## src/rtl/ppg_ac_dc_extract_if.sv

```systemverilog
`default_nettype none
// ============================================================================
// Module  : ppg_ac_dc_extract_if
// Brief   : Raw-sample input and AC/DC/beat output bundle for ppg_ac_dc_extract
// Revision: 1.0
// ============================================================================
interface ppg_ac_dc_extract_if #(
    parameter int DATA_WIDTH = 18
);
    logic                  i_sample_valid;
    logic [DATA_WIDTH-1:0] i_red_raw;
    logic [DATA_WIDTH-1:0] i_ir_raw;
    logic                  o_data_valid;
    logic [DATA_WIDTH-1:0] o_red_ac;
    logic [DATA_WIDTH-1:0] o_red_dc;
    logic [DATA_WIDTH-1:0] o_ir_ac;
    logic [DATA_WIDTH-1:0] o_ir_dc;
    logic                  o_beat_pulse;
    logic                  o_dc_ready;

    modport master (
        output i_sample_valid, i_red_raw, i_ir_raw,
        input  o_data_valid, o_red_ac, o_red_dc, o_ir_ac, o_ir_dc,
               o_beat_pulse, o_dc_ready
    );

    modport slave (
        input  i_sample_valid, i_red_raw, i_ir_raw,
        output o_data_valid, o_red_ac, o_red_dc, o_ir_ac, o_ir_dc,
               o_beat_pulse, o_dc_ready
    );
endinterface
`default_nettype wire

```

## src/rtl/ppg_ac_dc_extract.sv

```systemverilog
`default_nettype none
// ============================================================================
// Module  : ppg_ac_dc_extract
// Brief   : Running-mean DC / saturated AC split for red and IR plus IR beat detect
// Revision: 1.0
// ============================================================================
module ppg_ac_dc_extract #(
    parameter int DATA_WIDTH      = 18,
    parameter int AVG_LOG2        = 5,
    parameter int BEAT_THRESH     = 64,
    parameter int REFRACT_SAMPLES = 30
) (
    input  logic                clk,
    input  logic                rst_n,
    ppg_ac_dc_extract_if.slave  ppg_if
);
    localparam int c_DEPTH = 1 << AVG_LOG2;
    localparam int c_SUM_W = DATA_WIDTH + AVG_LOG2;
    localparam int c_REF_W = (REFRACT_SAMPLES > 0) ? $clog2(REFRACT_SAMPLES + 1) : 1;
    localparam logic [AVG_LOG2:0]         c_FILL_FULL   = (AVG_LOG2+1)'(c_DEPTH);
    localparam logic [AVG_LOG2:0]         c_FILL_LAST   = (AVG_LOG2+1)'(c_DEPTH - 1);
    localparam logic signed [DATA_WIDTH-1:0] c_BEAT_THRESH = DATA_WIDTH'(BEAT_THRESH);
    localparam logic [c_REF_W-1:0]        c_REFRACT     = c_REF_W'(REFRACT_SAMPLES);

    typedef enum logic [1:0] {
        ST_FILL    = 2'd0,
        ST_ARM     = 2'd1,
        ST_HIGH    = 2'd2,
        ST_REFRACT = 2'd3
    } state_t;

    logic [DATA_WIDTH-1:0] w_raw   [2];
    logic [DATA_WIDTH-1:0] w_s2_ac [2];
    logic [DATA_WIDTH-1:0] w_s2_dc [2];

    logic [AVG_LOG2-1:0] r_wp;
    logic [AVG_LOG2:0]   r_fill;
    logic                w_full;
    logic                r_s1_valid;
    logic                r_s2_valid;

    assign w_raw[0] = ppg_if.i_red_raw;
    assign w_raw[1] = ppg_if.i_ir_raw;
    assign w_full   = (r_fill == c_FILL_FULL);

    // Stage 1 control: only samples completing a full window travel down the pipe
    always_ff @(posedge clk or negedge rst_n) begin
        if (!rst_n) begin
            r_wp       <= '0;
            r_fill     <= '0;
            r_s1_valid <= 1'b0;
            r_s2_valid <= 1'b0;
        end else begin
            r_s1_valid <= ppg_if.i_sample_valid && (r_fill >= c_FILL_LAST);
            r_s2_valid <= r_s1_valid;
            if (ppg_if.i_sample_valid) begin
                r_wp <= r_wp + 1'b1;
                if (!w_full) begin
                    r_fill <= r_fill + 1'b1;
                end
            end
        end
    end

    for (genvar ch = 0; ch < 2; ch++) begin : g_chan
        logic [DATA_WIDTH-1:0]  r_buf [c_DEPTH];
        logic [c_SUM_W-1:0]     r_sum;
        logic [DATA_WIDTH-1:0]  r_raw_d;
        logic [DATA_WIDTH-1:0]  r_ac;
        logic [DATA_WIDTH-1:0]  r_dc;
        logic [DATA_WIDTH-1:0]  w_oldest;
        logic [DATA_WIDTH-1:0]  w_dc;
        logic signed [DATA_WIDTH:0] w_diff;
        logic [DATA_WIDTH-1:0]  w_ac;

        // Unfilled slots are never read, so the buffer needs no reset
        assign w_oldest = w_full ? r_buf[r_wp] : '0;
        assign w_dc     = DATA_WIDTH'(r_sum >> AVG_LOG2);
        assign w_diff   = $signed({1'b0, r_raw_d}) - $signed({1'b0, w_dc});

        always_comb begin
            w_ac = w_diff[DATA_WIDTH-1:0];
            if (w_diff[DATA_WIDTH] != w_diff[DATA_WIDTH-1]) begin
                w_ac = {w_diff[DATA_WIDTH], {(DATA_WIDTH-1){~w_diff[DATA_WIDTH]}}};
            end
        end

        always_ff @(posedge clk) begin
            if (ppg_if.i_sample_valid) begin
                r_buf[r_wp] <= w_raw[ch];
            end
        end

        always_ff @(posedge clk or negedge rst_n) begin
            if (!rst_n) begin
                r_sum   <= '0;
                r_raw_d <= '0;
                r_ac    <= '0;
                r_dc    <= '0;
            end else begin
                if (ppg_if.i_sample_valid) begin
                    r_sum   <= r_sum + c_SUM_W'(w_raw[ch]) - c_SUM_W'(w_oldest);
                    r_raw_d <= w_raw[ch];
                end
                if (r_s1_valid) begin
                    r_ac <= w_ac;
                    r_dc <= w_dc;
                end
            end
        end

        assign w_s2_ac[ch] = r_ac;
        assign w_s2_dc[ch] = r_dc;
    end

    state_t               r_state, w_state_nxt;
    logic [c_REF_W-1:0]   r_refract, w_refract_nxt;
    logic                 w_beat;
    logic signed [DATA_WIDTH-1:0] w_ir_ac;

    assign w_ir_ac = $signed(w_s2_ac[1]);

    // One transition per output sample, so the arming sample can never fire
    always_comb begin
        w_state_nxt   = r_state;
        w_refract_nxt = r_refract;
        w_beat        = 1'b0;
        if (r_s2_valid) begin
            case (r_state)
                ST_FILL: w_state_nxt = ST_ARM;
                ST_ARM: begin
                    if (w_ir_ac >= c_BEAT_THRESH) begin
                        w_state_nxt = ST_HIGH;
                    end
                end
                ST_HIGH: begin
                    if (w_ir_ac[DATA_WIDTH-1]) begin
                        w_state_nxt   = ST_REFRACT;
                        w_refract_nxt = c_REFRACT;
                        w_beat        = 1'b1;
                    end
                end
                ST_REFRACT: begin
                    if (r_refract == '0) begin
                        w_state_nxt = ST_ARM;
                    end else begin
                        w_refract_nxt = r_refract - 1'b1;
                    end
                end
                default: w_state_nxt = ST_FILL;
            endcase
        end
    end

    logic                  r_data_valid;
    logic                  r_beat;
    logic                  r_dc_ready;
    logic [DATA_WIDTH-1:0] r_red_ac, r_red_dc, r_ir_ac, r_ir_dc;

    always_ff @(posedge clk or negedge rst_n) begin
        if (!rst_n) begin
            r_state      <= ST_FILL;
            r_refract    <= '0;
            r_data_valid <= 1'b0;
            r_beat       <= 1'b0;
            r_dc_ready   <= 1'b0;
            r_red_ac     <= '0;
            r_red_dc     <= '0;
            r_ir_ac      <= '0;
            r_ir_dc      <= '0;
        end else begin
            r_state      <= w_state_nxt;
            r_refract    <= w_refract_nxt;
            r_data_valid <= r_s2_valid;
            r_beat       <= w_beat;
            if (r_s2_valid) begin
                r_dc_ready <= 1'b1;
                r_red_ac   <= w_s2_ac[0];
                r_red_dc   <= w_s2_dc[0];
                r_ir_ac    <= w_s2_ac[1];
                r_ir_dc    <= w_s2_dc[1];
            end
        end
    end

    assign ppg_if.o_data_valid = r_data_valid;
    assign ppg_if.o_beat_pulse = r_beat;
    assign ppg_if.o_dc_ready   = r_dc_ready;
    assign ppg_if.o_red_ac     = r_red_ac;
    assign ppg_if.o_red_dc     = r_red_dc;
    assign ppg_if.o_ir_ac      = r_ir_ac;
    assign ppg_if.o_ir_dc      = r_ir_dc;
endmodule
`default_nettype wire

```

## src/flat_wrapper.sv

```systemverilog
// flat-port wrapper written by rule: the top's interface ports become plain ports
module ppg_ac_dc_extract_flat 
#(
    parameter int DATA_WIDTH      = 18,
    parameter int AVG_LOG2        = 5,
    parameter int BEAT_THRESH     = 64,
    parameter int REFRACT_SAMPLES = 30
)
  (clk, rst_n, ppg_if_i_sample_valid, ppg_if_i_red_raw, ppg_if_i_ir_raw, ppg_if_o_data_valid, ppg_if_o_red_ac, ppg_if_o_red_dc, ppg_if_o_ir_ac, ppg_if_o_ir_dc, ppg_if_o_beat_pulse, ppg_if_o_dc_ready);
  ppg_ac_dc_extract_if #(.DATA_WIDTH(DATA_WIDTH)) ppg_if_i ();
  input  logic clk;
  input  logic rst_n;
  input wire logic [$bits(ppg_if_i.i_sample_valid)-1:0] ppg_if_i_sample_valid;
  input wire logic [$bits(ppg_if_i.i_red_raw)-1:0] ppg_if_i_red_raw;
  input wire logic [$bits(ppg_if_i.i_ir_raw)-1:0] ppg_if_i_ir_raw;
  output wire logic [$bits(ppg_if_i.o_data_valid)-1:0] ppg_if_o_data_valid;
  output wire logic [$bits(ppg_if_i.o_red_ac)-1:0] ppg_if_o_red_ac;
  output wire logic [$bits(ppg_if_i.o_red_dc)-1:0] ppg_if_o_red_dc;
  output wire logic [$bits(ppg_if_i.o_ir_ac)-1:0] ppg_if_o_ir_ac;
  output wire logic [$bits(ppg_if_i.o_ir_dc)-1:0] ppg_if_o_ir_dc;
  output wire logic [$bits(ppg_if_i.o_beat_pulse)-1:0] ppg_if_o_beat_pulse;
  output wire logic [$bits(ppg_if_i.o_dc_ready)-1:0] ppg_if_o_dc_ready;
  assign ppg_if_i.i_sample_valid = ppg_if_i_sample_valid;
  assign ppg_if_i.i_red_raw = ppg_if_i_red_raw;
  assign ppg_if_i.i_ir_raw = ppg_if_i_ir_raw;
  assign ppg_if_o_data_valid = ppg_if_i.o_data_valid;
  assign ppg_if_o_red_ac = ppg_if_i.o_red_ac;
  assign ppg_if_o_red_dc = ppg_if_i.o_red_dc;
  assign ppg_if_o_ir_ac = ppg_if_i.o_ir_ac;
  assign ppg_if_o_ir_dc = ppg_if_i.o_ir_dc;
  assign ppg_if_o_beat_pulse = ppg_if_i.o_beat_pulse;
  assign ppg_if_o_dc_ready = ppg_if_i.o_dc_ready;
  ppg_ac_dc_extract #(.DATA_WIDTH(DATA_WIDTH), .AVG_LOG2(AVG_LOG2), .BEAT_THRESH(BEAT_THRESH), .REFRACT_SAMPLES(REFRACT_SAMPLES)) u_core (.clk(clk), .rst_n(rst_n), .ppg_if(ppg_if_i));
endmodule
```

## config.mk

```make
export PLATFORM = asap7
export DESIGN_NAME = ppg_ac_dc_extract_flat
export DESIGN_NICKNAME = d
export VERILOG_FILES = /design/src/rtl/ppg_ac_dc_extract_if.sv /design/src/rtl/ppg_ac_dc_extract.sv /design/src/flat_wrapper.sv
export SDC_FILE = /design/constraint.sdc
export NUM_CORES = 2
export LEC_CHECK = 0
export BUFFER_PORTS_ARGS = -buffer_cell BUFx4_ASAP7_75t_R
export CAP_MARGIN = 40
export CORE_MARGIN = 3
export CORE_UTILIZATION = 55
export CORNER = TC
export DETAILED_ROUTE_END_ITERATION = 10
export GPL_ROUTABILITY_DRIVEN = 0
export MAX_ROUTING_LAYER = M5
export PLACE_DENSITY_LB_ADDON = 0.3
export SYNTH_ARGS = -nofsm -noshare
export SYNTH_HDL_FRONTEND = slang
export SYNTH_SLANG_ARGS = --single-unit
```

## constraint.sdc

```tcl
# times in ps, capacitances in fF
create_clock -name clk -period 1050 [get_ports clk]
set_input_delay 0 -clock clk [delete_from_list [all_inputs] [get_ports clk]]
set_output_delay 0 -clock clk [all_outputs]
set_load 5 [all_outputs]
```

**Word-level counts from Yosys, hierarchy flattened**

Memories as Yosys holds them, arrays and structs flattened.
Index checks and enable logic that the tools add are counted.

- Memories: 2
- Bits in writable memories: 1152
- Logic and storage cells: 70
- Output and inout port bits: 75
- Register bits after elaboration: 249
- Bits of input ports: 39

Memories:

| memory | depth | width | rd ports | clocked after Yosys merged registers in | write ports | line | RTL |
|---|---|---|---|---|---|---|---|
| u_core.g_chan[0].r_buf | 32 | 18 | 1 | 0 | 1 | ppg_ac_dc_extract.sv:66 | `logic [DATA_WIDTH-1:0] r_buf [c_DEPTH];` |
| u_core.g_chan[1].r_buf | 32 | 18 | 1 | 0 | 1 | ppg_ac_dc_extract.sv:66 |  |

- Eq/ne operators: 10
- Reductions and logical operators: 7
- $lt $le $gt $ge: 2
- Mux-type cells: 16
- Add/sub/neg operators: 9
- Bitwise logic cells: 3

Operator list:

| cell | count |
|---|---|
| 2-to-1 mux 18 bit | 4 |
| adder 23 x 18 -> 23 bit | 2 |
| subtractor 23 x 18 -> 23 bit | 2 |
| subtractor 18 x 18 -> 19 bit | 2 |
| greater-or-equal comparator 18 x 8 -> 1 bit (second input constant) | 1 |
| 2-to-1 mux 5 bit | 2 |
| case mux 5 bit (2 select lines) | 1 |
| case mux 2 bit (4 select lines) | 1 |
| AND reduction 4 bit | 2 |
| adder 6 x 1 -> 6 bit (second input constant) | 1 |
| equality test 6 bit (second input constant) | 1 |
| greater-or-equal comparator 6 x 5 -> 1 bit (second input constant) | 1 |
| 2-to-1 mux 2 bit | 3 |
| != test 2 x 1 -> 1 bit (second input constant) | 3 |
| adder 5 x 1 -> 5 bit (second input constant) | 1 |
| logical NOT 5 bit | 1 |
| 2-to-1 mux 1 bit | 5 |
| subtractor 5 x 1 -> 5 bit (second input constant) | 1 |
| equality test 2 bit (second input constant) | 2 |
| NOT 1 bit | 3 |
| equality test 2 x 1 -> 1 bit (second input constant) | 1 |
| logical NOT 2 bit | 1 |
| != test 1 bit | 2 |
| != test 2 bit (second input constant) | 1 |
| 3 further kinds | 3 |

**Logic depth before layout (Yosys ltp)**

- Depth in word-level cells: 3
- Depth in mapped cells: 25
- Mapped depth without buffers: 19

**Worst setup path after synthesis**

Ideal clock, no wire load.

- Kind: flip-flop to flip-flop
- Start point: reg u_core.r_wp[1]
- End point: reg u_core.g_chan[1].r_sum[20]
- Stages on the path, launching flop included: 26
- Path buffers: 7
- Slack: 212.1 ps
- Period minus slack after synthesis: 837.9 ps
- Data arrival time: 829.4 ps
- Required time: 1041.5 ps
- Setup time: 8.5 ps
- Cells stage by stage: DFFASRHQNx1 -> BUFx6f -> BUFx6f -> BUFx6f -> BUFx2 -> BUFx2 -> BUFx2 -> BUFx2 -> NAND2x1 -> OA211x2 -> OA21x2 -> OR4x1 -> NAND2x1 -> FAx1 -> FAx1 -> INVx1 -> MAJx2 -> OA21x2 -> OR5x1 -> OA211x2 -> AO211x2 -> AND3x1 -> OR4x1 -> INVx1 -> OA21x2 -> XNOR2x2

- Cells in the longest elaborated chain, start to end: 3

Ends and longest elaborated chain:

| item | line | RTL |
|---|---|---|
| start, declared | ppg_ac_dc_extract.sv:36 | `logic [AVG_LOG2-1:0] r_wp;` |
| start signal, assigned | ppg_ac_dc_extract.sv:57 | `r_wp <= r_wp + 1'b1;` |
| memory read (32 x 18 bit) | - |  |
| 2-to-1 mux 18 bit | ppg_ac_dc_extract.sv:77 | `assign w_oldest = w_full ? r_buf[r_wp] : '0;` |
| subtractor 23 x 18 -> 23 bit | ppg_ac_dc_extract.sv:102 | `r_sum <= r_sum + c_SUM_W'(w_raw[ch]) - c_SUM_W'(w_oldest);` |
| end signal, assigned | ppg_ac_dc_extract.sv:102 |  |
| end, declared | ppg_ac_dc_extract.sv:67 | `logic [c_SUM_W-1:0] r_sum;` |

Every way passes these cells.
A chain may end at the register's enable or synchronous reset.

**Final worst setup path**

- Start point: reg u_core.r_wp[1]
- End point: reg u_core.g_chan[0].r_sum[20]

- Cells in the longest elaborated chain, start to end: 3

Ends and longest elaborated chain:

| item | line |
|---|---|
| memory read (32 x 18 bit) | - |
| 2-to-1 mux 18 bit | ppg_ac_dc_extract.sv:77 |
| subtractor 23 x 18 -> 23 bit | ppg_ac_dc_extract.sv:102 |
| end signal, assigned | ppg_ac_dc_extract.sv:102 |
| end, declared | ppg_ac_dc_extract.sv:67 |

Every way passes these cells.

==> impl_metrics.json <==
{
  "worstSetupEndpointType": "register",
  "die_h_um": 48.7,
  "finalCritPeriodShare": 0.922,
  "dpl_cell_area_um2": 999,
  "synth.distinct_cells": 45,
  "grt-ovfl-total": 0,
  "drt_iter0_drc": 1784,
  "via_count": 67488,
  "fin_crit_ps": 968,
  "yosys_warnings": 1,
  "cts_root_buf": "BUFx16f",
  "criticalPathCategory": "register to register",
  "initial_core_util": 0.554,
  "rsz0062_at_grt": "no",
  "grt_pass1_vias": 57482,
  "hp-class": "input port to asynchronous set/reset pin",
  "drive_gt1_frac": 0.245,
  "outcome": "complete, but fails checks",
  "cts_num_sinks": 1401,
  "cp_cell_sequence": "BUFx10, BUFx6f, NAND2x1, OA211x2, OA21x2, OR4x1, OAI21x1, FAx1, MAJx2, OA21x2, OR5x1, OA211x2, AO211x2, AND3x1, OR4x1, INVx1, OA21x2, XNOR2x2",
  "yosysSeqAreaShare": 0.430,
  "critical_path.endpoint": "u_core.g_chan[0].r_sum[20]$_DFFE_PN0P_",
  "drc_errors": 0,
  "crit_top_cell": "OA21x2",
  "hold_slack_ps": 7.95,
  "wire_per_inst_um": 2.86,
  "syn_area_mm2": 0.00100,
  "violations": "max-slew violations",
  "slowest_stage": "FAx1",
  "drv_cap": 0,
  "r2r-start": "u_core.r_wp[1]$_DFFE_PN0P_",
  "max_freq_ghz": 1.03,
  "reg2regPathDepth": 18,
  "grt_pass1_wl_um": 34200,
  "htreeDepth": 3,
  "route.m4.wl_um": 3170,
  "synth_seq_cells": 1401,
  "grt_max_degree": 192,
  "via_per_inst": 8.22,
  "m2_length_um": 8800,
  "postCtsSetupBuffers": 0,
  "final-hold-violation-count": 0,
  "slew_violations": 17,
  "setup.worst_path.start": "u_core.r_wp[1]$_DFFE_PN0P_",
  "clk_latency_ps": 103,
  "worstPathArrival_ps": 1052,
  "routed_wl_um": 23500,
  "cts_buffer_depth": 3,
  "die_area_mm2": 0.00237,
  "route.m3.wl_um": 11100,
  "r2r_slack_ps": 82,
  "hpwl_um": 14000,
  "port_buffers": 113,
  "track_usage": 0.148,
  "fin_setup_tns_ps": 0,
  "max_stage_delay_ps": 126,
  "numCtsBuffers": 75,
  "tritoncts": "built",
  "startpoint_type": "register",
  "num_io_pins": 114,
  "core_area_mm2": 0.00181,
  "avgSynthCellArea_um2": 0.128,
  "dieWidth_um": 48.7,
  "layout.nets": 7836,
  "fin_worst_skew_ps": 15.1,
  "final_area_mm2": 0.00105,
  "worst_pin_slew_ps": 327,
  "diodes": 0,
  "timing.rr.end": "u_core.g_chan[0].r_sum[20]$_DFFE_PN0P_",
  "critical_path.max_fanout": 129,
  "filler_cell_count": 8837,
  "setup_viol": 0,
  "cellPowerDensity_mw_per_mm2": 8960,
  "leakagePower_nw": 821,
  "required_ps": 1134,
  "rows": 157,
  "area_growth_pct": 4.75,
  "vdd_ir_drop_max_v": 0.00528,
  "dr.pass1.iters": 4,
  "syn_inst": 7791,
  "clk_pin_slew_ps": 19,
  "slew_headroom": -0.0206,
  "ant_nets": 0
}
## worst min-delay path by stage
| stage | startpoint | to | slack [ps] |
|---|---|---|---|
| 6_report | rst_n | u_core.r_fill[1]$_DFFE_PN0P_ | 8 |
| 5_1_grt | ppg_if_i_red_raw[0] | u_core.g_chan[0].r_sum[1]$_DFFE_PN0P_ | 10 |
| 4_1_cts | ppg_if_i_red_raw[0] | u_core.g_chan[0].r_sum[1]$_DFFE_PN0P_ | 0.2 |
| 3_5_place_dp | rst_n | u_core.ppg_if.o_red_dc[7]$_DFFE_PN0P_ | 24 |
| 3_3_place_gp | rst_n | u_core.ppg_if.o_red_ac[14]$_DFFE_PN0P_ | 24 |
| 2_1_floorplan | rst_n | u_core.g_chan[0].r_ac[0]$_DFFE_PN0P_ | -21 |
## through the flow
stage | power [W] | setup slack, ps | cells | utilization
6_report | 0.00940 | 82.0 | 8211 | 0.580
5_1_grt | 0.00966 | 86.4 | 8211 | 0.580
4_1_cts | 0.00936 | 141 | 8209 | 0.580
3_5_place_dp | 0.00796 | 163 | 7980 | 0.553
3_3_place_gp | 0.00790 | 158 | 7969 | 0.551
2_1_floorplan | 0.00749 | 212 | 8039 | -
## layout make-up
cell class / count / area, um^2 / share of cell area
clock buffer: 119 / 39.7 / 0.0379
clock inverter: 21 / 2.46 / 0.00235
inverter: 683 / 30.1 / 0.0287
multi-input combinational: 5036 / 491 / 0.468
sequential: 1401 / 430 / 0.410
tap: 393 / 11.5 / 0.0109
tie: 249 / 10.9 / 0.0104
timing repair buffer: 309 / 32.7 / 0.0312
## what timing repair did
| action | in CTS | in global routing |
|---|---|---|
| endpoints found under the hold margin | 1355 | 0 |
| hold buffers | 89 | 0 |
| setup endpoints to repair | 0 | 0 |
## synthesized netlist by cell type, drive strengths merged
library cell / number / area (um^2)
MAJ: 83 / 10.9
OR2: 96 / 8.40
OA31: 3 / 0.656
INV: 683 / 30.0
OR5: 6 / 0.700
NAND3: 1 / 0.160
AOI21: 16 / 1.87
AOI22: 4 / 0.583
AO32: 30 / 3.50
DFFASRHQN: 249 / 94.4
AND4: 25 / 2.55
AOI211: 3 / 0.525
OR4: 81 / 8.27
XNOR2: 96 / 15.5
AO33: 9 / 1.31
DFFHQN: 1152 / 336
OA211: 513 / 59.8
AO21: 1286 / 112
OA22: 1 / 0.146
NAND2: 772 / 67.6
AO211: 7 / 1.63
BUF: 670 / 49.9
OA21: 481 / 49.1
XOR2: 51 / 8.18
NOR2: 1143 / 100
OR3: 29 / 2.54
AND5: 3 / 0.350
TIEHI: 1 / 0.0437
OAI21: 85 / 9.91
AND3: 42 / 3.67
AO221: 6 / 0.875
OAI22: 1 / 0.146
FA: 42 / 8.57
AO22: 2 / 0.277
AND2: 119 / 10.4
## power breakdown
group / internal (W) / total (W) / switching (W)
combinational: 0.00233 / 0.00433 / 0.00200
sequential: 0.00301 / 0.00364 / 0.000632
clock: 0.000848 / 0.00142 / 0.000573
## layer usage
metal  part of all wire  global-route usage
M6                    0                   -
M2                 0.37               0.283
M5                0.019              0.0171
M3                 0.47               0.228
M7                    0                   -
M4                 0.13              0.0256
## worst max-delay path, delay by kind of cell (launching register included)
kind                     cells  cell delay, ps
flip-flops                   1             119
AO/OA/AOI/OAI                7             209
adder cells (fa/ha/maj)      2             187
XOR/XNOR                     1              35
buffers and inverters        3             140
AND/OR/NAND/NOR              5             169
## cell families (layout without fill, tap and decap cells)
logic type / after synthesis / count (layout) / share of synthesized area
other cells: 1 / 249 / 0.0000437
compound gates: 2447 / 2447 / 0.243
flops: 1401 / 1401 / 0.430
fa+ha+maj: 125 / 125 / 0.0194
simple gates: 2317 / 2317 / 0.204
buf+inv: 1353 / 1132 / 0.0798
xor+xnor: 147 / 147 / 0.0236
## cells in the final DEF, fill, tap and decap left out, types with 7 or more instances in the layout
master,Yosys,final
AO21x1,1286,1286
AO211x2,7,7
BUFx10,0,14
OR2x2,96,96
AND4x1,25,25
AND2x2,119,119
AOI21x1,16,16
OR4x1,81,81
INVx1,678,675
OA211x2,513,513
XOR2x2,51,51
MAJx2,83,83
DFFASRHQNx1,249,249
OAI21x1,85,85
OR3x1,29,29
XNOR2x2,90,90
DFFHQNx1,1152,1152
BUFx4f,3,13
OA21x2,481,481
BUFx6f,8,17
NOR2x1,1143,1143
NAND2x1,771,771
BUFx24,0,79
AO33x2,9,9
BUFx16f,0,16
TIEHIx1,1,249
AND3x1,42,42
FAx1,42,42
AO32x1,30,30
BUFx3,6,73
BUFx2,651,98
BUFx4,0,113
INVx3,2,13
## state kept, by name, summed over array words and instances (netlist names)
register and cells:
u_core.g_chan.r_buf 1152, u_core.g_chan.r_sum 46, u_core.g_chan.r_ac 36, u_core.g_chan.r_dc 36, u_core.g_chan.r_raw_d 36, u_core.ppg_if.o_ir_ac 18, u_core.ppg_if.o_ir_dc 18, u_core.ppg_if.o_red_ac 18
u_core.ppg_if.o_red_dc 18, u_core.r_fill 6, u_core.r_refract 5, u_core.r_wp 5, u_core.r_state 2, u_core.ppg_if.o_beat_pulse 1, u_core.ppg_if.o_data_valid 1, u_core.ppg_if.o_dc_ready 1
u_core.r_s1_valid 1, u_core.r_s2_valid 1
No activity file was read; power rests on OpenSTA's default activity.
